File: src/rtl/button_deb_multi_pkg.sv
`default_nettype none
`timescale 1ns/1ps
// ============================================================================
// Module      : button_deb_multi_pkg
// Description : Shared definitions for the multi-channel button debouncer.
//               The package holds the per-channel FSM state encoding and a
//               constant function that sizes the counters.
// Contents    : deb_state_t - STABLE / CHANGING channel state
//               clog2_w()   - ceil(log2(value)), minimum 1 bit
// Revision    : 1.0 - initial release
// ============================================================================
package button_deb_multi_pkg;

    // Explicit 1-bit encoding for the per-channel debounce state.
    typedef enum logic [0:0] {
        ST_STABLE   = 1'b0,
        ST_CHANGING = 1'b1
    } deb_state_t;

    // Bits needed to hold the values 0..value-1. Callers pass (max + 1) to
    // size a counter whose terminal value is max. Never returns less than 1,
    // so that degenerate parameters still give a legal vector.
    function automatic int clog2_w(input int value);
        int w;
        w = 0;
        while ((1 << w) < value) begin
            w = w + 1;
        end
        if (w < 1) begin
            w = 1;
        end
        return w;
    endfunction

endpackage : button_deb_multi_pkg
`default_nettype wire

File: src/rtl/button_deb_chan.sv
`default_nettype none
`timescale 1ns/1ps
// ============================================================================
// Module      : button_deb_chan
// Description : One debounce channel: 2-flop synchroniser, STABLE/CHANGING
//               FSM with a tick-driven debounce counter, press/release edge
//               pulses and a saturating hold counter with long-press pulse.
// Ports       : clk       - clock, rising edge
//               rst       - asynchronous reset, active low
//               button_i  - raw asynchronous button level
//               tick_i    - one-cycle millisecond tick from shared prescaler
//               valid_o   - debounced level
//               press_o   - one-cycle pulse on debounced 0->1
//               release_o - one-cycle pulse on debounced 1->0
//               long_o    - one-cycle pulse when held LONG_PRESS_MS ticks
// Revision    : 1.0 - initial release
// ============================================================================
module button_deb_chan #(
    parameter int DEBOUNCE_PER_MS = 20,
    parameter int LONG_PRESS_MS   = 1000
) (
    input  logic clk,
    input  logic rst,
    input  logic button_i,
    input  logic tick_i,
    output logic valid_o,
    output logic press_o,
    output logic release_o,
    output logic long_o
);
    import button_deb_multi_pkg::*;

    localparam int DEB_W  = clog2_w(DEBOUNCE_PER_MS + 1);
    localparam int HOLD_W = clog2_w(LONG_PRESS_MS + 1);

    typedef logic [DEB_W-1:0]  deb_cnt_t;
    typedef logic [HOLD_W-1:0] hold_cnt_t;

    localparam deb_cnt_t  C_DEB_LAST = deb_cnt_t'(DEBOUNCE_PER_MS - 1);
    localparam hold_cnt_t C_LONG     = hold_cnt_t'(LONG_PRESS_MS);
    localparam logic      C_LONG_EN  = (LONG_PRESS_MS != 0);

    logic       r_sync1_q;
    logic       r_sync2_q;
    deb_state_t state_q,   state_d;
    deb_cnt_t   deb_q,     deb_d;
    logic       valid_q,   valid_d;
    logic       press_q,   press_d;
    logic       release_q, release_d;
    hold_cnt_t  hold_q,    hold_d;
    logic       long_q,    long_d;

    // Count only as part of an ongoing CHANGING interval; a fresh change
    // always starts from zero.
    deb_cnt_t   w_deb_cur;
    assign w_deb_cur = (state_q == ST_CHANGING) ? deb_q : '0;

    always_ff @(posedge clk or negedge rst) begin
        if (!rst) begin
            r_sync1_q <= 1'b0;
            r_sync2_q <= 1'b0;
            state_q   <= ST_STABLE;
            deb_q     <= '0;
            valid_q   <= 1'b0;
            press_q   <= 1'b0;
            release_q <= 1'b0;
            hold_q    <= '0;
            long_q    <= 1'b0;
        end else begin
            r_sync1_q <= button_i;
            r_sync2_q <= r_sync1_q;
            state_q   <= state_d;
            deb_q     <= deb_d;
            valid_q   <= valid_d;
            press_q   <= press_d;
            release_q <= release_d;
            hold_q    <= hold_d;
            long_q    <= long_d;
        end
    end

    always_comb begin
        state_d   = state_q;
        deb_d     = deb_q;
        valid_d   = valid_q;
        press_d   = 1'b0;
        release_d = 1'b0;
        hold_d    = hold_q;
        long_d    = 1'b0;

        // Debounce: agreement always clears, even on a tick cycle. The
        // level flips on the tick that brings the count to
        // DEBOUNCE_PER_MS, and the edge pulse is registered alongside it
        // so both appear in the same cycle.
        if (r_sync2_q == valid_q) begin
            state_d = ST_STABLE;
            deb_d   = '0;
        end else if (tick_i && (w_deb_cur == C_DEB_LAST)) begin
            valid_d   = ~valid_q;
            press_d   = ~valid_q;
            release_d = valid_q;
            state_d   = ST_STABLE;
            deb_d     = '0;
        end else begin
            state_d = ST_CHANGING;
            deb_d   = tick_i ? (w_deb_cur + 1'b1) : w_deb_cur;
        end

        // Hold counter saturates at C_LONG, so the long-press pulse can
        // fire only once per press; with C_LONG == 0 it never moves.
        if (!valid_q) begin
            hold_d = '0;
        end else if (tick_i && C_LONG_EN && (hold_q != C_LONG)) begin
            hold_d = hold_q + 1'b1;
            long_d = ((hold_q + 1'b1) == C_LONG);
        end
    end

    assign valid_o   = valid_q;
    assign press_o   = press_q;
    assign release_o = release_q;
    assign long_o    = long_q;

endmodule : button_deb_chan
`default_nettype wire

File: src/rtl/button_deb_multi.sv
`default_nettype none
`timescale 1ns/1ps
// ============================================================================
// Module      : button_deb_multi
// Description : NB_BUTTONS independent button debouncers sharing a single
//               millisecond prescaler.
// Ports       : clk           - clock, rising edge
//               rst           - asynchronous reset, active low
//               button_in     - raw button levels, bit i = channel i
//               button_valid  - debounced levels
//               press_pulse   - one-cycle pulse per channel on 0->1
//               release_pulse - one-cycle pulse per channel on 1->0
//               long_press    - one-cycle pulse per channel after
//                               LONG_PRESS_MS of continuous hold
// Revision    : 1.0 - initial release
// ============================================================================
module button_deb_multi #(
    parameter int CLK_FREQ        = 95_000,
    parameter int DEBOUNCE_PER_MS = 20,
    parameter int NB_BUTTONS      = 4,
    parameter int LONG_PRESS_MS   = 1000
) (
    input  logic                  clk,
    input  logic                  rst,
    input  logic [NB_BUTTONS-1:0] button_in,
    output logic [NB_BUTTONS-1:0] button_valid,
    output logic [NB_BUTTONS-1:0] press_pulse,
    output logic [NB_BUTTONS-1:0] release_pulse,
    output logic [NB_BUTTONS-1:0] long_press
);
    import button_deb_multi_pkg::*;

    localparam int PRE_W = clog2_w(CLK_FREQ);
    typedef logic [PRE_W-1:0] pre_cnt_t;
    localparam pre_cnt_t C_PRE_LAST = pre_cnt_t'(CLK_FREQ - 1);

    pre_cnt_t pre_q, pre_d;
    logic     w_tick;

    // Tick is high for the single cycle in which the prescaler wraps.
    assign w_tick = (pre_q == C_PRE_LAST);

    always_comb begin
        pre_d = w_tick ? '0 : (pre_q + 1'b1);
    end

    always_ff @(posedge clk or negedge rst) begin
        if (!rst) begin
            pre_q <= '0;
        end else begin
            pre_q <= pre_d;
        end
    end

    for (genvar gi = 0; gi < NB_BUTTONS; gi++) begin : g_chan
        button_deb_chan #(
            .DEBOUNCE_PER_MS (DEBOUNCE_PER_MS),
            .LONG_PRESS_MS   (LONG_PRESS_MS)
        ) u_chan (
            .clk       (clk),
            .rst       (rst),
            .button_i  (button_in[gi]),
            .tick_i    (w_tick),
            .valid_o   (button_valid[gi]),
            .press_o   (press_pulse[gi]),
            .release_o (release_pulse[gi]),
            .long_o    (long_press[gi])
        );
    end : g_chan

endmodule : button_deb_multi
`default_nettype wire

File: config.mk
export PLATFORM = asap7
export DESIGN_NAME = button_deb_multi
export DESIGN_NICKNAME = d
export VERILOG_FILES = /design/src/rtl/button_deb_multi_pkg.sv /design/src/rtl/button_deb_chan.sv /design/src/rtl/button_deb_multi.sv
export SDC_FILE = /design/constraint.sdc
export NUM_CORES = 1
export LEC_CHECK = 0
export BUFFER_PORTS_ARGS = -buffer_cell BUFx2_ASAP7_75t_R
export CAP_MARGIN = 40
export CORE_MARGIN = 2
export CORE_UTILIZATION = 39
export CORNER = TC
export DETAILED_ROUTE_END_ITERATION = 8
export GPL_TIMING_DRIVEN = 0
export HOLD_SLACK_MARGIN = 8.0
export PLACE_DENSITY_LB_ADDON = 0.08
export SLEW_MARGIN = 20
export SYNTH_ARGS = -nofsm -noshare
export SYNTH_HDL_FRONTEND = slang
export SYNTH_HIERARCHICAL = 1
export SYNTH_MINIMUM_KEEP_SIZE = 0
export SYNTH_SLANG_ARGS = --single-unit
File: constraint.sdc
# times in ps, capacitances in fF
create_clock -name clk -period 580 [get_ports clk]
set_input_delay 58 -clock clk [delete_from_list [all_inputs] [get_ports clk]]
set_output_delay 58 -clock clk [all_outputs]
set_load 0.5 [all_outputs]
Yosys cells after proc, flatten, opt, wreduce, memory -nomap -nowiden --
Cells that the tools add are included.
Cells by class: add/sub/neg operators 9, eq/ne operators 21, multiplexer cells 57, bitwise operators 8, reduce and logical (&&, ||, !) cells 12
Operator list (number):
- 10-bit two-way mux | 8
- 5-bit two-way mux | 16
- 10-bit by 1-bit adder with 10-bit output (second input constant) | 4
- 10-bit == test (second input constant) | 4
- 10-bit inequality test (second input constant) | 4
- 1-bit two-way mux | 32
- 5-bit by 1-bit adder with 5-bit output (second input constant) | 4
- 5-bit == test (second input constant) | 4
- 17-bit by 1-bit adder with 17-bit output (second input constant) | 1
- 17-bit == test (second input constant) | 1
- 17-bit two-way mux | 1
- 1-bit logical AND | 8
- 2-bit inequality test (second input constant) | 4
- 1-bit NOT | 8
- 2-bit AND reduction | 4
- 1-bit == test | 4
Word-level totals: flip-flop bits (word level) 105, bits of input ports 6, output and inout bits 16, word-level logic and storage cells 144

Depth between registers and ports, before layout --
Gate-level depths: netlist (run 1).
depth in word-level cells 5, depth in mapped cells 9, gate-level depth less buffers 8

Modules after synthesis --
The synthesis (run 1) kept the hierarchy.
Modules (own cells, without submodules):
- button_deb_chan | instances 4, cells an instance 107, area an instance 16.461 µm², sequential area each 8.340 µm²
- button_deb_multi | instances 1, cells an instance 67, area an instance 11.693 µm², sequential area each 6.444 µm²

Least setup slack after synthesis (run 1) --
OpenSTA, ideal clock, no wires.
path kind reg-to-reg, start point reg pre_q[8], end point reg g_chan[0].u_chan.hold_q[9], library setup time 18.5 ps, data arrival time 430.6 ps, required time 561.5 ps, slack 130.9 ps, stages on the path, launching flop included 9, buffers on the path 1, clock period less this slack 449.1 ps, path through DFFASRHQNx1 -> OR5x1 -> OR4x1 -> INVx1 -> INVx1 -> BUFx2 -> OR5x1 -> XOR2x2 -> AND2x4
On the way: longest elaborated chain between the ends 3
RTL lines:
- start: declaration | line button_deb_multi.sv:37 | pre_cnt_t pre_q, pre_d;
- start signal: assignment | line button_deb_multi.sv:51 | pre_q <= pre_d;
- 17-bit == test | line button_deb_multi.sv:41 | assign w_tick = (pre_q == C_PRE_LAST);
- via w_tick | line button_deb_multi.sv:38 | logic w_tick;
- 1-bit logical AND | line button_deb_chan.sv:113 | end else if (tick_i && C_LONG_EN && (hold_q != C_LONG)) begin
- 2-bit inequality test (no line)
- end signal: assignment | line button_deb_chan.sv:77 | hold_q <= hold_d;
- end: declaration | line button_deb_chan.sv:50 | hold_cnt_t hold_q, hold_d;
The timed path passes the listed nets, and every way through them passes these cells. A chain may end at the register's enable or synchronous reset.

Worst setup path after layout (run 1) --
start point reg pre_q[8], end point reg g_chan[3].u_chan.hold_q[9]
On the way: longest elaborated chain between the ends 3
RTL lines (line):
- 17-bit == test | button_deb_multi.sv:41
- via w_tick | button_deb_multi.sv:38
- 1-bit logical AND | button_deb_chan.sv:113
- 2-bit inequality test (no line)
- end signal: assignment | button_deb_chan.sv:77
- end: declaration | button_deb_chan.sv:50
The timed path passes the listed nets, and every way through them passes these cells.

==> results of run 1 <==
[cell type report]
type	instances	area, sq um	area share (%)
Sequential cell	105	39.8	44.5
Multi-Input combinational cell	305	33.1	37.0
Tie cell	105	4.59	5.13
Timing Repair Buffer	32	2.97	3.32
Tap cell	102	2.97	3.32
Inverter	63	2.76	3.08
Buffer	17	1.66	1.86
Clock buffer	11	1.33	1.48
Clock inverter	3	0.292	0.326
[metal layers]
metal  routed length (um)  part of all wire [%]  vias to the layer above
M1                      -                     -                     1861
M5                     20                   1.6                        0
M6                      0                     0                        0
M4                     56                   4.6                       25
M7                      0                     0                        -
M2                    527                    43                     2760
M3                    609                    50                      146
[kinds of logic (layout without fill, tap and decap cells)]
kind of cell	after synthesis	after routing	share of synthesized area [%]
buffers and inverters	80	126	5.70
and+or+nand+nor	209	209	25.8
other	5	105	0.282
xor gates and xnor gates	44	44	9.10
DFF	105	105	51.3
AOI/OAI and AO/OA	52	52	7.75
[cells in the mapped netlist (all sizes together)]
| library cell | n | area [sq um] |
|---|---|---|
| AO21 | 8 | 0.700 |
| AO32 | 4 | 0.467 |
| INV | 63 | 2.76 |
| AND2 | 30 | 3.09 |
| OR2 | 7 | 0.612 |
| OA21 | 4 | 0.408 |
| AND5 | 4 | 0.467 |
| OR4 | 29 | 2.96 |
| BUF | 17 | 1.66 |
| NAND2 | 19 | 1.66 |
| AND3 | 33 | 2.89 |
| AOI211 | 4 | 0.700 |
| OR3 | 31 | 2.71 |
| OA211 | 2 | 0.233 |
| NOR2 | 28 | 2.45 |
| OR5 | 23 | 2.68 |
| DFFASRHQN | 105 | 39.8 |
| TIEHI | 5 | 0.219 |
| AND4 | 5 | 0.510 |
| XNOR2 | 17 | 2.73 |
| XOR2 | 27 | 4.33 |
| OAI21 | 26 | 3.03 |
| AOI21 | 4 | 0.467 |
[cell usage in the layout, fill, tap and decap left out, drive strengths merged]
master / count
XNOR2: 17
DFFASRHQN: 105
INV: 66
OA21: 4
XOR2: 27
AO32: 4
AND5: 4
AOI21: 4
AND3: 33
AOI211: 4
OA211: 2
NAND2: 19
TIEHI: 105
OR2: 7
OR3: 31
OR5: 23
AO21: 8
NOR2: 28
AND4: 5
OAI21: 26
BUF: 60
AND2: 30
OR4: 29
[metrics by stage]
step	std cells	util (%)	instance area (sq um)
after floorplan	595	-	81.9
after global placement	718	44.7	86.4
after detailed placement	720	45.1	87.2
after CTS	743	46.3	89.5
after global routing	743	46.3	89.5
final	743	46.3	89.5
[power by group]
part | leakage (nW) | switching [W] | internal [W] | total (W)
combinational | 45.5 | 0.0000126 | 0.00000430 | 0.0000169
sequential | 15.4 | 0.000000708 | 0.000123 | 0.000124
clock | 2.05 | 0.0000705 | 0.0000457 | 0.000116
total | 63.0 | 0.0000838 | 0.000173 | 0.000257
[state kept, by name, summed over array words and instances (netlist names)]
register,cells
g_chan.u_chan/release_o,4
g_chan.u_chan/valid_o,4
g_chan.u_chan/hold_q,40
g_chan.u_chan/r_sync2_q,4
g_chan.u_chan/press_o,4
g_chan.u_chan/deb_q,20
g_chan.u_chan/r_sync1_q,4
g_chan.u_chan/state_q,4
pre_q,17
g_chan.u_chan/long_o,4
[how the worst max path moves through the flow]
stage                  start  depth (start not counted)                          to  slack [ps]
floorplan           pre_q[8]                          8  g_chan[0].u_chan/hold_q[9]         131
global placement    pre_q[8]                          8  g_chan[1].u_chan/hold_q[9]          69
detailed placement  pre_q[8]                          8  g_chan[0].u_chan/hold_q[9]          70
CTS                 pre_q[8]                          8  g_chan[3].u_chan/hold_q[9]          65
global route        pre_q[8]                          8  g_chan[3].u_chan/hold_q[9]          44
finish              pre_q[8]                          8  g_chan[3].u_chan/hold_q[9]          65
[worst max-delay path: cells and delay by family (launching register included)]
family	cells	cell delay (ps)
and+or+nand+nor	4	183
xor gates and xnor gates	1	36
buffers and inverters	3	184
DFF	1	84
==> flow_summary.toml, run 1 <==
[sta]
finalCritPeriodShare_pct = 88.7
finalSetupTns_ps = 0
final.min_clock_period_ps = 515
slew_at_the_pin_closest_to_its_max_slew_limit_ps = 207
setup_repair_after_global_routing_missed_its_margin = "no"
finalHoldViolations = 0
worst_slew_margin_rel_pct = 35.4
skew_ps = 5.17
setup_viol = 0
finalMaxSlewViolations = 0
fmax_mhz = 1940
worst_slack_ps = 65.3
fin_worst_hold_slack_ps = 10.7

[clocking]
clock-root-buffer = "BUFx4_ASAP7_75t_R"
holdBufCountCts = 9
htree_levels = 3
cts.repair_timing.setup_buffer_count = 0
cts.path.max_buffers = 2
clock_latency_ps = 67
numCtsBuffers = 9
clk_transition_reported_paths_ps = 29
cts_repair_resize_count = 0
clock_sinks = 105
cts_tree = "built"

[outcome]
outcome = "finished, final reports clean"

[logic_synthesis]
syn_area_per_cell_sq_um = 0.157
synthesis.instances = 495
synth_seq_area_share_pct = 51.3
synth.cell_area_sq_um = 77.5
synth-warning-count = 36
synthDistinctLibCells = 26
postSynthRegisterBits = 105

[setup_path]
crit_path_max_fanout = 20
crit_arrival_ps = 565
crit_slowest_cell = "INVx1_ASAP7_75t_R"
worst_setup_path_end_kind = "flip-flop"
r2r-start = "pre_q[8]"
worst_r2r_path_depth = 8
worst_reg2reg_setup_slack_ps = 65
setup.worst_path.class = "flip-flop to flip-flop"
crit_path_start_kind = "flip-flop"
critical_path_required_ps = 630
critical_path.max_stage_delay_ps = 100
critical_path.reg2reg.endpoint = "g_chan[3].u_chan/hold_q[9]"
crit_path_cell_trace = "OR5x1 -> OR4x1 -> INVx1 -> INVx1 -> BUFx2 -> OR5x1 -> XOR2x2 -> AND2x4"

[placement]
portBuffers = 21
globalplace.congestion = 0.560
place_ws_ps = 70.0
hpwl_dp_um = 845

[floorplan]
core_sq_um = 193
io_pins = 22
die_width_um = 18.1
die_height_um = 18.1
floorplan.rows = 51
dieArea_sq_um = 328
initial_utilization_pct = 40.1

[grt]
grt_first_pass_wirelength_um = 2060
grt_start_max_net_pins = 47
grt_most_used_layer = "M2"
track_usage_pct = 4.66
globalRoutem3Util_pct = 9.41
global_route.usage.m4_pct = 1.41
groute.layer.m2.usage_pct = 10.7
grt_pass1_vias = 4428
grt-ovfl-total = 0

[detailed_routing]
dr.first_iter.drc_count = 140
viasPerCell = 6.45
antenna_violating_nets_post_route = 0
drt-total-wl_um = 1210
vias = 4792
drt_pass1_iterations = 2
drt-wirelength-per-cell_um = 1.63
drt_drc_violations_left = 0

[power_and_ir_drop]
p_leak_nw = 63.0
power.density_mw_per_mm2 = 2870
power.total_w = 0.000257
irDropWorstVdd_mv = 1.12

[finish]
area_growth_syn_to_layout_pct = 15.4
drive_above_1_share_pct = 23.4
num_antenna_cells = 0
nets = 644
fillCellCount = 998

[job]
max_cap_violations = 0

[worst_hold_path]
min_path_type = "input port to asynchronous set/reset pin"
(Power assumes the default switching activity.)
==> run 2, diff against run 1 <==
- clock period: 580 -> 545 ps (I/O delays scaled with it)
==> flow_summary.toml, run 2 (same netlist as run 1, synthesis figures left out) <==
[setup_path]
crit_path_cell_trace = "OR5x1 -> OR4x1 -> INVx1 -> INVx1 -> BUFx2 -> OR5x1 -> XOR2x2 -> AND2x4"
critical_path.max_stage_delay_ps = 101
cp.buffers_inverters = 3
crit_arrival_ps = 565
r2r-start = "pre_q[8]"
crit_slowest_cell = "INVx1_ASAP7_75t_R"
worstSetupStartpoint = "pre_q[8]"
setup.worst_path.class = "flip-flop to flip-flop"
crit_path_max_fanout = 20
worst_setup_path_end_kind = "flip-flop"
critical_path.top_delay_family = "buffers and inverters"
critical_path_required_ps = 595
crit_path_start_kind = "flip-flop"

[finish]
registers.top_by_ff_count = "g_chan.u_chan/hold_q"
num_antenna_cells = 0
top_library_cells_by_usage_in_the_layout_fill_and_taps_aside = "105 x DFFASRHQNx1_ASAP7_75t_R, 105 x TIEHIx1_ASAP7_75t_R, 63 x INVx1_ASAP7_75t_R"
nets = 646
largest_register_ff_count = 40
area_growth_syn_to_layout_pct = 15.6
drive_above_1_share_pct = 23.6
largestRegisters = "g_chan.u_chan/hold_q x40, g_chan.u_chan/deb_q x20, pre_q x17"

[placement]
hpwl_dp_um = 845
portBuffers = 21
globalplace.congestion = 0.560

[power_and_ir_drop]
irDropWorstVdd_mv = 1.19
netSwitchingPower_w = 0.0000891
p_clk_share_pct = 45.1
power.density_mw_per_mm2 = 3050
cellInternalPower_w = 0.000184
swShare_pct = 32.6
power.share.combinational_pct = 6.7
p_leak_nw = 63.1
sequential_cell_fraction_of_total_power_pct = 48.2

[floorplan]
floorplan.rows = 51
core_sq_um = 193
die_height_um = 18.1
io_pins = 22
dieArea_sq_um = 328
die_width_um = 18.1
initial_utilization_pct = 40.1

[clocking]
clk_transition_reported_paths_ps = 31
cts.repair_timing.setup_buffer_count = 0
cts_tree = "built"
clock_sinks = 105
clock_latency_ps = 67
htree_levels = 3
clock-root-buffer = "BUFx4_ASAP7_75t_R"
cts.path.max_buffers = 2
numCtsBuffers = 9

[detailed_routing]
dr.first_iter.drc_count = 123
drt_pass1_iterations = 2
antenna_violating_nets_post_route = 0
drt-wirelength-per-cell_um = 1.63
drt-total-wl_um = 1220
vias = 4808
drt_drc_violations_left = 0
viasPerCell = 6.45

[sta]
slew_at_the_pin_closest_to_its_max_slew_limit_ps = 207
finalSetupTns_ps = 0
setup_repair_after_global_routing_missed_its_margin = "no"
final.min_clock_period_ps = 514
skew_ps = 4.99
fin_worst_hold_slack_ps = 16.8
finalCritPeriodShare_pct = 94.4
finalHoldViolations = 0
worst_slew_margin_rel_pct = 35.2
finalMaxSlewViolations = 0
fmax_mhz = 1940
setup_viol = 0

[job]
max_cap_violations = 0

[worst_hold_path]
min_path_type = "input port to flip-flop"
worstHoldStart = "button_in[1]"

[grt]
track_usage_pct = 4.66
grt_first_pass_wirelength_um = 2060
grt_pass1_vias = 4424
grt_start_max_net_pins = 47
grt-ovfl-total = 0

[outcome]
outcome = "finished, final reports clean"
==> run 2: cell types whose count changed in the layout (fill, tap and decap cells not counted), sizes merged <==
cell and change:
BUF +2
==> run 2: per-stage QoR <==
stage                     cell area (sq um)  total power [W]  cells  setup WS [ps]  utilization [%]
after floorplan                        81.9         0.000146    595           95.9                -
after global placement                 86.4         0.000152    718           33.6             44.7
after detailed placement               87.2         0.000153    720           35.0             45.1
after CTS                              89.6         0.000279    745           29.7             46.4
after global routing                   89.6         0.000285    745           8.76             46.4
final                                  89.6         0.000274    745           30.6             46.4
==> run 2: final cells by class <==
cell class | instances | area, sq um
tie cells | 105 | 4.59
inverters | 63 | 2.76
plain buffers | 17 | 1.66
fillers | 997 | 104
clock inverters | 3 | 0.292
repair buffers | 34 | 3.12
flip-flops and latches | 105 | 39.8
multi-input cells | 305 | 33.1
well taps | 102 | 2.97
clock buffers | 11 | 1.33
==> run 2: worst reg2reg max path, delay by kind of cell, from the launching register on <==
kind,cells,stage delay [ps]
buffers and inverters,3,194
XOR/XNOR,1,36
flip-flops,1,84
AND/OR/NAND/NOR,4,184
==> run 2: timing repair <==
action                                  in CTS  in global routing
gates resized for setup                      0                  0
hold buffers                                11                  0
endpoints found under the hold margin       31                  0
endpoints found under the setup margin       0                  0
==> run 2: worst paths after layout <==
kind	slack [ps]	to	cells past startpoint
min reg2reg	46	g_chan[0].u_chan/r_sync2_q	1
max reg2reg	31	g_chan[3].u_chan/hold_q[9]	8
min	17	g_chan[1].u_chan/r_sync1_q	3
max in group asynchronous	400	g_chan[0].u_chan/hold_q[0]	5
max	31	g_chan[3].u_chan/hold_q[9]	8
min in group asynchronous	23	g_chan[3].u_chan/hold_q[9]	3
==> run 2: per-layer routing <==
metal	wire, um	up-vias	GRT usage, %
M7	0	-	0
M6	0	0	0
M5	20	0	1.15
M4	56	25	1.41
M3	609	150	9.43
M2	528	2768	10.7
M1	-	1865	-
==> run 2: power by group through the flow <==
stage	Combinational [W]	Sequential, W	Clock [W]
after floorplan	0.00000947	0.000136	0
after global placement	0.0000150	0.000137	0
after detailed placement	0.0000169	0.000136	0
after CTS	0.0000182	0.000132	0.000129
after global routing	0.0000198	0.000132	0.000134
final	0.0000182	0.000132	0.000124
==> run 3, diff against run 2 <==
- SYNTH_HIERARCHICAL: 1 -> default
- SYNTH_MINIMUM_KEEP_SIZE: 0 -> default
==> flow_summary.toml, run 3 <==
[placement]
globalplace.congestion = 0.561
portBuffers = 21
place_ws_ps = 201
hpwl_dp_um = 1110

[setup_path]
worst_r2r_path_depth = 7
worst_setup_path_end_kind = "flip-flop"
critical_path.reg2reg.endpoint = "g_chan[3].u_chan.hold_q[7]"
r2r-start = "pre_q[0]"
critical_path.max_stage_delay_ps = 81
crit_path_start_kind = "flip-flop"
crit_arrival_ps = 400
critical_path.top_delay_family = "simple AND/OR/NAND/NOR gates"
critical_path_required_ps = 596
crit_slowest_cell = "DFFASRHQNx1_ASAP7_75t_R"
cp.depth = 7
cp.buffers_inverters = 2
crit_path_max_fanout = 10
worst_reg2reg_setup_slack_ps = 196
setup.worst_path.class = "flip-flop to flip-flop"
crit_path_cell_trace = "OR3x2 -> NOR3x1 -> AND3x1 -> BUFx2 -> BUFx2 -> AND3x1 -> OA21x2"

[finish]
area_growth_syn_to_layout_pct = 15.7
fillCellCount = 1050
largest_register_ff_count = 40
nets = 691
top_library_cells_by_usage_in_the_layout_fill_and_taps_aside = "105 x DFFASRHQNx1_ASAP7_75t_R, 105 x TIEHIx1_ASAP7_75t_R, 76 x INVx1_ASAP7_75t_R"
largestRegisters = "g_chan.u_chan.hold_q x40, g_chan.u_chan.deb_q x20, pre_q x17"
registers.top_by_ff_count = "g_chan.u_chan.hold_q"
num_antenna_cells = 0
drive_above_1_share_pct = 25.8

[worst_hold_path]
worst_hold_path.num_cells = 3
worstHoldEndpoint = "g_chan[0].u_chan.r_sync1_q"
min_path_type = "input port to flip-flop"
worstHoldStart = "button_in[0]"

[clocking]
clock_latency_ps = 68
clock_sinks = 105
clk_transition_reported_paths_ps = 31
cts_tree = "built"
cts.path.max_buffers = 2
numCtsBuffers = 9
cts.repair_timing.setup_buffer_count = 0
htree_levels = 3
clock-root-buffer = "BUFx4_ASAP7_75t_R"

[sta]
setup_repair_after_global_routing_missed_its_margin = "no"
setup_viol = 0
skew_ps = 5.45
slew_at_the_pin_closest_to_its_max_slew_limit_ps = 98.3
finalHoldViolations = 0
finalCritPeriodShare_pct = 64.1
final.min_clock_period_ps = 349
worst_slew_margin_rel_pct = 69.3
worst_slack_ps = 196
finalSetupTns_ps = 0
fmax_mhz = 2860
finalMaxSlewViolations = 0

[detailed_routing]
vias = 5427
drt_drc_violations_left = 0
viasPerCell = 6.84
drt_pass1_iterations = 4
drt-wirelength-per-cell_um = 1.97
drt-total-wl_um = 1560
dr.first_iter.drc_count = 96
antenna_violating_nets_post_route = 0

[power_and_ir_drop]
power.share.combinational_pct = 5.9
irDropWorstVdd_mv = 1.23
p_leak_nw = 65.1
swShare_pct = 31.9
power.total_w = 0.000281
cellInternalPower_w = 0.000191
netSwitchingPower_w = 0.0000897
p_clk_share_pct = 47.0
power.density_mw_per_mm2 = 3040
sequential_cell_fraction_of_total_power_pct = 47.1

[logic_synthesis]
synth.top_cell.area_share_pct = 49.9
synth_common_cells = "105 x DFFASRHQNx1_ASAP7_75t_R, 76 x INVx1_ASAP7_75t_R, 33 x AND3x1_ASAP7_75t_R"
synth_seq_area_share_pct = 49.9
synthDominantAreaCellType = "DFFASRHQNx1_ASAP7_75t_R"
synth-warning-count = 1
synthFlopType = "DFFASRHQNx1_ASAP7_75t_R"
synthDistinctLibCells = 32
synth.cell_area_sq_um = 79.8
postSynthRegisterBits = 105
synthesis.instances = 537
asyncSetResetFlopFracSynth_pct = 100
synth.top_cells.by_area = "DFFASRHQNx1_ASAP7_75t_R 50%, INVx1_ASAP7_75t_R 4.2%, AND3x1_ASAP7_75t_R 3.6%"
synth.most_common_cell = "DFFASRHQNx1_ASAP7_75t_R"
syn_area_per_cell_sq_um = 0.149

[job]
max_cap_violations = 0

[grt]
grt_first_pass_wirelength_um = 2540
grt_pass1_vias = 5024
track_usage_pct = 5.72
grt-ovfl-total = 0
grt_start_max_net_pins = 46

[floorplan]
core_sq_um = 199
io_pins = 22
dieArea_sq_um = 335
die_width_um = 18.3
initial_utilization_pct = 40.0
die_height_um = 18.3
floorplan.rows = 52

[outcome]
outcome = "finished, final reports clean"
-- run 3: cell count changes after synthesis, sizes merged, moves of 13 or more --
cell / before / now
OA21: 4 / 27
AND2: 30 / 15
OA211: 2 / 16
INV: 63 / 76
XOR2: 27 / 13
BUF: 17 / 35
-- run 3: worst max path at each step --
stage / start / end
2_1_floorplan: pre_q[0] / g_chan[2].u_chan.deb_q[2]
4_1_cts: pre_q[0] / g_chan[1].u_chan.hold_q[7]
5_1_grt: pre_q[0] / g_chan[3].u_chan.hold_q[4]
3_5_place_dp: pre_q[0] / g_chan[0].u_chan.hold_q[5]
6_report: pre_q[0] / g_chan[3].u_chan.hold_q[7]
3_3_place_gp: pre_q[10] / g_chan[1].u_chan.deb_q[4]
-- run 3: layout make-up --
class | instances | area, sq um | share of cell area [%]
inverters | 76 | 3.32 | 3.60
well taps | 104 | 3.03 | 3.28
clock buffers | 13 | 1.57 | 1.70
multi-input cells | 320 | 33.8 | 36.6
repair buffers | 33 | 3.16 | 3.42
tie cells | 105 | 4.59 | 4.97
clock inverters | 3 | 0.248 | 0.268
flip-flops and latches | 105 | 39.8 | 43.1
plain buffers | 35 | 2.86 | 3.09
-- run 3: worst reg2reg max path, stage by stage, from the launching register on --
cell,delay (ps)
DFFASRHQNx1_ASAP7_75t_R,81
OR3x2_ASAP7_75t_R,53
NOR3x1_ASAP7_75t_R,35
AND3x1_ASAP7_75t_R,33
BUFx2_ASAP7_75t_R,31
BUFx2_ASAP7_75t_R,47
AND3x1_ASAP7_75t_R,33
OA21x2_ASAP7_75t_R,21
-- run 3: logic make-up (layout without fill, tap and decap cells) --
| group | count (synthesis) | in the layout | synth area share, % |
|---|---|---|---|
| flip-flops | 105 | 105 | 49.9 |
| XOR/XNOR | 22 | 22 | 4.42 |
| AO/OA/AOI/OAI | 101 | 101 | 14.2 |
| other | 1 | 105 | 0.0548 |
| AND/OR/NAND/NOR | 197 | 197 | 23.8 |
| buffers and inverters | 111 | 160 | 7.74 |
-- run 3: metal layers --
layer,vias to the layer above,global-route usage (%),wire (um)
M1,2053,-,-
M2,3132,13.4,656
M3,214,11.8,803
M4,28,1.40,79
M5,0,1.20,24
M6,0,0,0
M7,-,0,0
-- run 3: per-stage QoR --
| step | util (%) | instances | hold slack [ps] | cell area (sq um) |
|---|---|---|---|---|
| after CTS | 46.3 | 794 | 13.1 | 92.4 |
| after global placement | 44.6 | 766 | 46.7 | 88.9 |
| after detailed placement | 45.1 | 768 | 47.0 | 89.8 |
| final | 46.3 | 794 | 15.5 | 92.4 |
| after floorplan | - | 641 | 33.3 | 84.4 |
| after global routing | 46.3 | 794 | 9.54 | 92.4 |
-- run 3: power groups by stage --
stage	clock network [W]	registers, W	logic (W)
after floorplan	0	0.000137	0.00000782
after global placement	0	0.000137	0.0000132
after CTS	0.000136	0.000132	0.0000166
after detailed placement	0	0.000137	0.0000154
final	0.000132	0.000132	0.0000167
after global routing	0.000142	0.000132	0.0000181
-- run 3: repair_timing --
action | in CTS | in global routing
resized for setup | 0 | 0
hold buffers | 10 | 0
hold endpoints to repair | 21 | 0
